--- config.mk ---
export PLATFORM = ihp-sg13g2
export DESIGN_NAME = shift_right_seq_flat
export DESIGN_NICKNAME = d
export VERILOG_FILES = /design/src/rtl/shift_right_seq_if.sv /design/src/rtl/shift_right_seq.sv /design/src/flat_wrapper.sv
export SDC_FILE = /design/constraint.sdc
export NUM_CORES = 1
export LEC_CHECK = 0
export BUFFER_PORTS_ARGS = -buffer_cell sg13g2_buf_2
export CAP_MARGIN = 20
export CORE_ASPECT_RATIO = 0.7
export CORE_UTILIZATION = 46
export CTS_BUF_LIST = sg13g2_buf_16
export CTS_CLUSTER_DIAMETER = 100
export DETAILED_ROUTE_END_ITERATION = 10
export GPL_TIMING_DRIVEN = 0
export PLACE_DENSITY = 0.74
export SLEW_MARGIN = 20
export SYNTH_ARGS = -nofsm -noshare
export SYNTH_HDL_FRONTEND = slang
export SYNTH_SLANG_ARGS = --single-unit
export TNS_END_PERCENT = 100
--- constraint.sdc ---
create_clock -name clk -period 1.2 [get_ports clk]
set_input_delay 0.24 -clock clk [delete_from_list [all_inputs] [get_ports clk]]
set_output_delay 0.24 -clock clk [all_outputs]
set_load 0.1 [all_outputs]
--- src/rtl/shift_right_seq_if.sv ---
// shift_right_seq_if: start/busy/done handshake and data bus of the iterative right shifter
interface shift_right_seq_if #(parameter int N = 32, parameter int SW = 5);
  logic          start;
  logic [N-1:0]  A;
  logic [SW-1:0] shamt;
  logic          arith;
  logic [N-1:0]  B;
  logic          busy;
  logic          done;
  modport master (output start, A, shamt, arith, input B, busy, done);
  modport slave  (input start, A, shamt, arith, output B, busy, done);
endinterface

--- src/rtl/shift_right_seq.sv ---
// shift_right_seq: one-bit-per-cycle logical/arithmetic right shifter with start/busy/done handshake
module shift_right_seq #(
  parameter int N  = 32,
  parameter int SW = 5
) (
  input  logic            clk,
  input  logic            rst,
  shift_right_seq_if.slave s
);
  typedef enum logic [1:0] {IDLE, SHIFT, DONE} state_t;
  state_t        state_q, state_d;
  logic [N-1:0]  data_q, data_d;
  logic [SW-1:0] count_q, count_d;
  logic          fill_q, fill_d;
  // DONE accepts a new request exactly like IDLE, giving back-to-back operation
  always_comb begin
    state_d = state_q;
    data_d  = data_q;
    count_d = count_q;
    fill_d  = fill_q;
    if (state_q == SHIFT) begin
      data_d  = {fill_q, data_q[N-1:1]};
      count_d = count_q - 1'b1;
      state_d = count_q == SW'(1) ? DONE : SHIFT;
    end else if (s.start) begin
      data_d  = s.A;
      count_d = s.shamt;
      fill_d  = s.arith & s.A[N-1];
      state_d = s.shamt == '0 ? DONE : SHIFT;
    end else begin
      state_d = IDLE;
    end
  end
  always_ff @(posedge clk or posedge rst) begin
    if (rst) begin
      state_q <= IDLE;
      data_q  <= '0;
      count_q <= '0;
      fill_q  <= 1'b0;
    end else begin
      state_q <= state_d;
      data_q  <= data_d;
      count_q <= count_d;
      fill_q  <= fill_d;
    end
  end
  assign s.B    = data_q;
  assign s.busy = state_q == SHIFT;
  assign s.done = state_q == DONE;
endmodule

--- src/flat_wrapper.sv ---
// flat-port wrapper written by rule: the top's interface ports become plain ports
module shift_right_seq_flat 
#(
  parameter int N  = 32,
  parameter int SW = 5
)
  (clk, rst, s_start, s_A, s_shamt, s_arith, s_B, s_busy, s_done);
  shift_right_seq_if #(.N(N), .SW(SW)) s_i ();
  input  logic clk;
  input  logic rst;
  input wire logic [$bits(s_i.start)-1:0] s_start;
  input wire logic [$bits(s_i.A)-1:0] s_A;
  input wire logic [$bits(s_i.shamt)-1:0] s_shamt;
  input wire logic [$bits(s_i.arith)-1:0] s_arith;
  output wire logic [$bits(s_i.B)-1:0] s_B;
  output wire logic [$bits(s_i.busy)-1:0] s_busy;
  output wire logic [$bits(s_i.done)-1:0] s_done;
  assign s_i.start = s_start;
  assign s_i.A = s_A;
  assign s_i.shamt = s_shamt;
  assign s_i.arith = s_arith;
  assign s_B = s_i.B;
  assign s_busy = s_i.busy;
  assign s_done = s_i.done;
  shift_right_seq #(.N(N), .SW(SW)) u_core (.clk(clk), .rst(rst), .s(s_i));
endmodule
# After elaboration in Yosys (flattened, before gate mapping)
# Cells that the tools add are included.
[word_totals] word_cells=21 reg_bits=40 in_bits=41
[op_classes] eq_ne=3 mux=8 n_reduce_logical=3 add_sub_neg=1 bitwise_logic=2
[ops] operator="$mux W32" n=2
[ops] operator="$mux W5" n=2
[ops] operator="$mux W2" n=4
[ops] operator="$eq A5 B1 Y1 const B" n=1
[ops] operator="$logic_not A5 Y1" n=1
[ops] operator="$sub A5 B1 Y5 const B" n=1
[ops] operator="$eq A2 B1 Y1 const B" n=1
[ops] operator="$eq A2 B2 Y1 const B" n=1
[ops] operator="$reduce_and A2 Y1" n=1
[ops] operator="$reduce_bool A2 Y1" n=1
[ops] operator="$and A1 B1 Y1" n=1
[ops] operator="$not A1 Y1" n=1

# Longest topological paths before layout
[logic_depth] ltp_word=4 mapped_depth=5 ltp_nobuf=4

# Worst setup path before layout
# No wires, ideal clock.
[synth_path] path_kind="register to output" from="register u_core.state_q[1]" to="output s_done" path_stages_with_launch=2 t_arrival_ps=817 path_buffers=0 setup_slack_ps=143 cell_sequence="dfrbpq_1 -> nor2b_1"
[synth_between] elab_chain_len=1
[synth_lines] item="start, declared" line_no="shift_right_seq.sv:11" source="state_t state_q, state_d;"
[synth_lines] item="start signal, assigned" line_no="shift_right_seq.sv:41" source="state_q <= state_d;"
[synth_lines] item="$eq A2 B2 Y1" line_no="shift_right_seq.sv:49" source="assign s.done = state_q == DONE;"
[synth_lines] item="end, declared" line_no="flat_wrapper.sv:17" source="output wire logic [$bits(s_i.done)-1:0] s_done;"
# Every way passes these cells.

# Final worst setup path
[layout_path] from="register u_core.state_q[1]" to="output s_busy"
[layout_between] elab_chain_len=1
[layout_lines] item="$eq A2 B1 Y1" line_no="shift_right_seq.sv:48" source="assign s.busy = state_q == SHIFT;"
[layout_lines] item="end, declared" line_no="flat_wrapper.sv:16" source="output wire logic [$bits(s_i.busy)-1:0] s_busy;"
# Every way passes these cells.

==> flow_metrics.env <==
export IMPL_status="completed"
export IMPL_clockRootBuffer="buf_16"
export IMPL_grt_util_all_layers_pct=7.54
export IMPL_max_freq_mhz=918
export IMPL_synth_largest_area_cell="dfrbpq_1"
export IMPL_synth_top_area_share_pct=53.2
export IMPL_synthDistinctLibCells=27
export IMPL_antenna_found_initial=0
export IMPL_clkSlewWorstSetupHoldPaths_ns=0.02
export IMPL_rsz0062_at_grt="false"
export IMPL_powerDensity_mw_per_mm2=1460
export IMPL_setup_tns_ns=0
export IMPL_synth_seq_cells=40
export IMPL_yosys_top_cells_area="dfrbpq_1 53%, o21ai_1 8.9%, a21oi_1 8.6%"
export IMPL_irDropWorstVdd_mv=14.9
export IMPL_final_common_cell="buf_2"
export IMPL_fin_crit_ns=1.09
export IMPL_worst_slack_ns=0.110
export IMPL_final_cell_mix="86 x buf_2, 40 x dfrbpq_1, 36 x o21ai_1, 35 x a21oi_1"
export IMPL_diodes=0
export IMPL_hold_class="input port to flop"
export IMPL_cts_path_max_buffers=2
export IMPL_vias=1903
export IMPL_seqCellArea_mm2=0.00196
export IMPL_drv_fanout=0
export IMPL_hold_violations=0
export IMPL_ys_seq_area_share_pct=53.2
export IMPL_clock_latency_ns=0.16
export IMPL_dr_pass1_iters=4
export IMPL_placement_cell_area_mm2=0.00453
export IMPL_syn_avg_cell_area_um2=16.0
export IMPL_final_util_pct=64.7
export IMPL_critPathLaunchType="flop"
export IMPL_nets=380
export IMPL_rows=19
export IMPL_nFillCells=406
export IMPL_grt_max_degree=9
export IMPL_maxSlewViolCount=0
export IMPL_ioPinCount=75
export IMPL_htree_levels=3
export IMPL_p_total_mw=7.22
export IMPL_cts_buffers=9
export IMPL_leakage_nw=202
export IMPL_setup_viol=0
export IMPL_synth_fp_nets=271
export IMPL_cts_sinks=40
export IMPL_die_w_um=142
export IMPL_io_buffers=73
export IMPL_drt_initial_drc_count=101
export IMPL_start_util_pct=48.2
export IMPL_grt_ovfl_total=0
export IMPL_fin_skew_ns=0.00314
export IMPL_grt_pass1_wl_um=13300
export IMPL_required_ns=0.96
export IMPL_die_y_um=110
export IMPL_viasPerCell=5.65
export IMPL_drive_gt1_share_pct=30.0
export IMPL_cts_setup_buffers=0
export IMPL_core_area_mm2=0.00765
export IMPL_cp_max_fo=8
export IMPL_cp_end_kind="primary output"
export IMPL_syn2layout_area_growth_pct=34.4
export IMPL_crit_type="flop to primary output"
export IMPL_ctsHoldBuffers=0
export IMPL_post_cts_resized=2
export IMPL_synth_cells=230
export IMPL_yosysWarnings=1
export IMPL_dp_cells=328
export IMPL_dieArea_mm2=0.0156
export IMPL_slew_headroom_pct=90.2
export IMPL_routed_wl_um=8270
export IMPL_netlist_area_mm2=0.00369
export IMPL_gp_congestion=0.514
export IMPL_holdWs_ns=0.254
export IMPL_design_area_mm2=0.00495
export IMPL_drc=0
export IMPL_dpl_worst_slack_ns=-0.00438
export IMPL_maxCapViolCount=0
export IMPL_grt_pass1_vias=2031
export IMPL_arrival_ns=0.85
export IMPL_worst_pin_slew_ns=0.246
export IMPL_finalNonFillerCells=337
export IMPL_period_share_pct=90.8
export IMPL_ant_nets=0
export IMPL_taps=0
export IMPL_cts_tree="built"
export IMPL_multiInputGateArea_mm2=0.00152
export IMPL_hpwl_um=6700
export IMPL_post_drt_wl_per_cell_um=24.5
worst max-delay path, cell delays in order (launching register included):
cell      delay (ns)
dfrbpq_1        0.18
nand2b_2        0.13
inv_4           0.03
buf_2           0.12
buf_2           0.12
buf_8           0.11
synth_stat cells:
cell	n
dfrbpq_1	40
nor4_1	3
buf_4	1
buf_8	1
nand2_1	33
a21o_1	1
inv_4	1
mux2_1	2
nand3_1	3
inv_1	5
nor2_1	1
a21oi_1	35
nor3_2	1
o21ai_1	36
and2_1	1
buf_1	2
and3_1	1
nand2b_1	4
nand4_1	1
nand3b_1	2
nor3_1	5
or2_1	2
buf_2	13
nand2b_2	1
a221oi_1	1
nor2b_1	33
and4_1	1
kinds of logic (layout without fill, tap and decap cells):
group / Yosys count / after routing / share of synthesized area, %
flops: 40 / 40 / 53.2
compound gates: 73 / 73 / 18.2
simple gates: 92 / 92 / 22.0
buf+inv: 23 / 130 / 5.66
mux: 2 / 2 / 0.985
routing by layer:
layer / track usage (%) / routed length [um]
Metal4: 0 / 147
Metal3: 12.5 / 3800
Metal2: 18.3 / 4320
Metal5: 0 / 0
final cells by class:
type,instances,share of cell area [%]
inverter,6,0.769
multi-input combinational,167,30.6
clock buffer,9,8.24
timing repair buffer,98,17.4
sequential,40,39.6
buffer,17,3.44
path summary, 6_finish.rpt:
| check | slack (ns) | cells past startpoint | start | to |
|---|---|---|---|---|
| worst max-delay path | 0.11 | 5 | u_core.state_q[1] | s_busy |
| worst min-delay path | 0.25 | 3 | s_arith | u_core.fill_q |
| worst max register to register | 0.13 | 7 | u_core.state_q[1] | u_core.count_q[1] |
| worst min register to register | 0.29 | 2 | u_core.s.B[10] | u_core.s.B[9] |
| max in group asynchronous | 0.19 | 5 | rst | u_core.s.B[20] |
| min in group asynchronous | 0.44 | 3 | rst | u_core.fill_q |
power breakdown:
group	switching [mW]	total [mW]	internal, mW
combinational	2.14	2.92	0.781
clock	0.407	1.49	1.09
sequential	0.246	2.81	2.56
flip-flops by register name (all words and copies together) (netlist names):
register,cells
u_core.s.B,32
u_core.count_q,5
u_core.fill_q,1
u_core.state_q,2
Note: power is estimated with default switching activity, not from simulation.
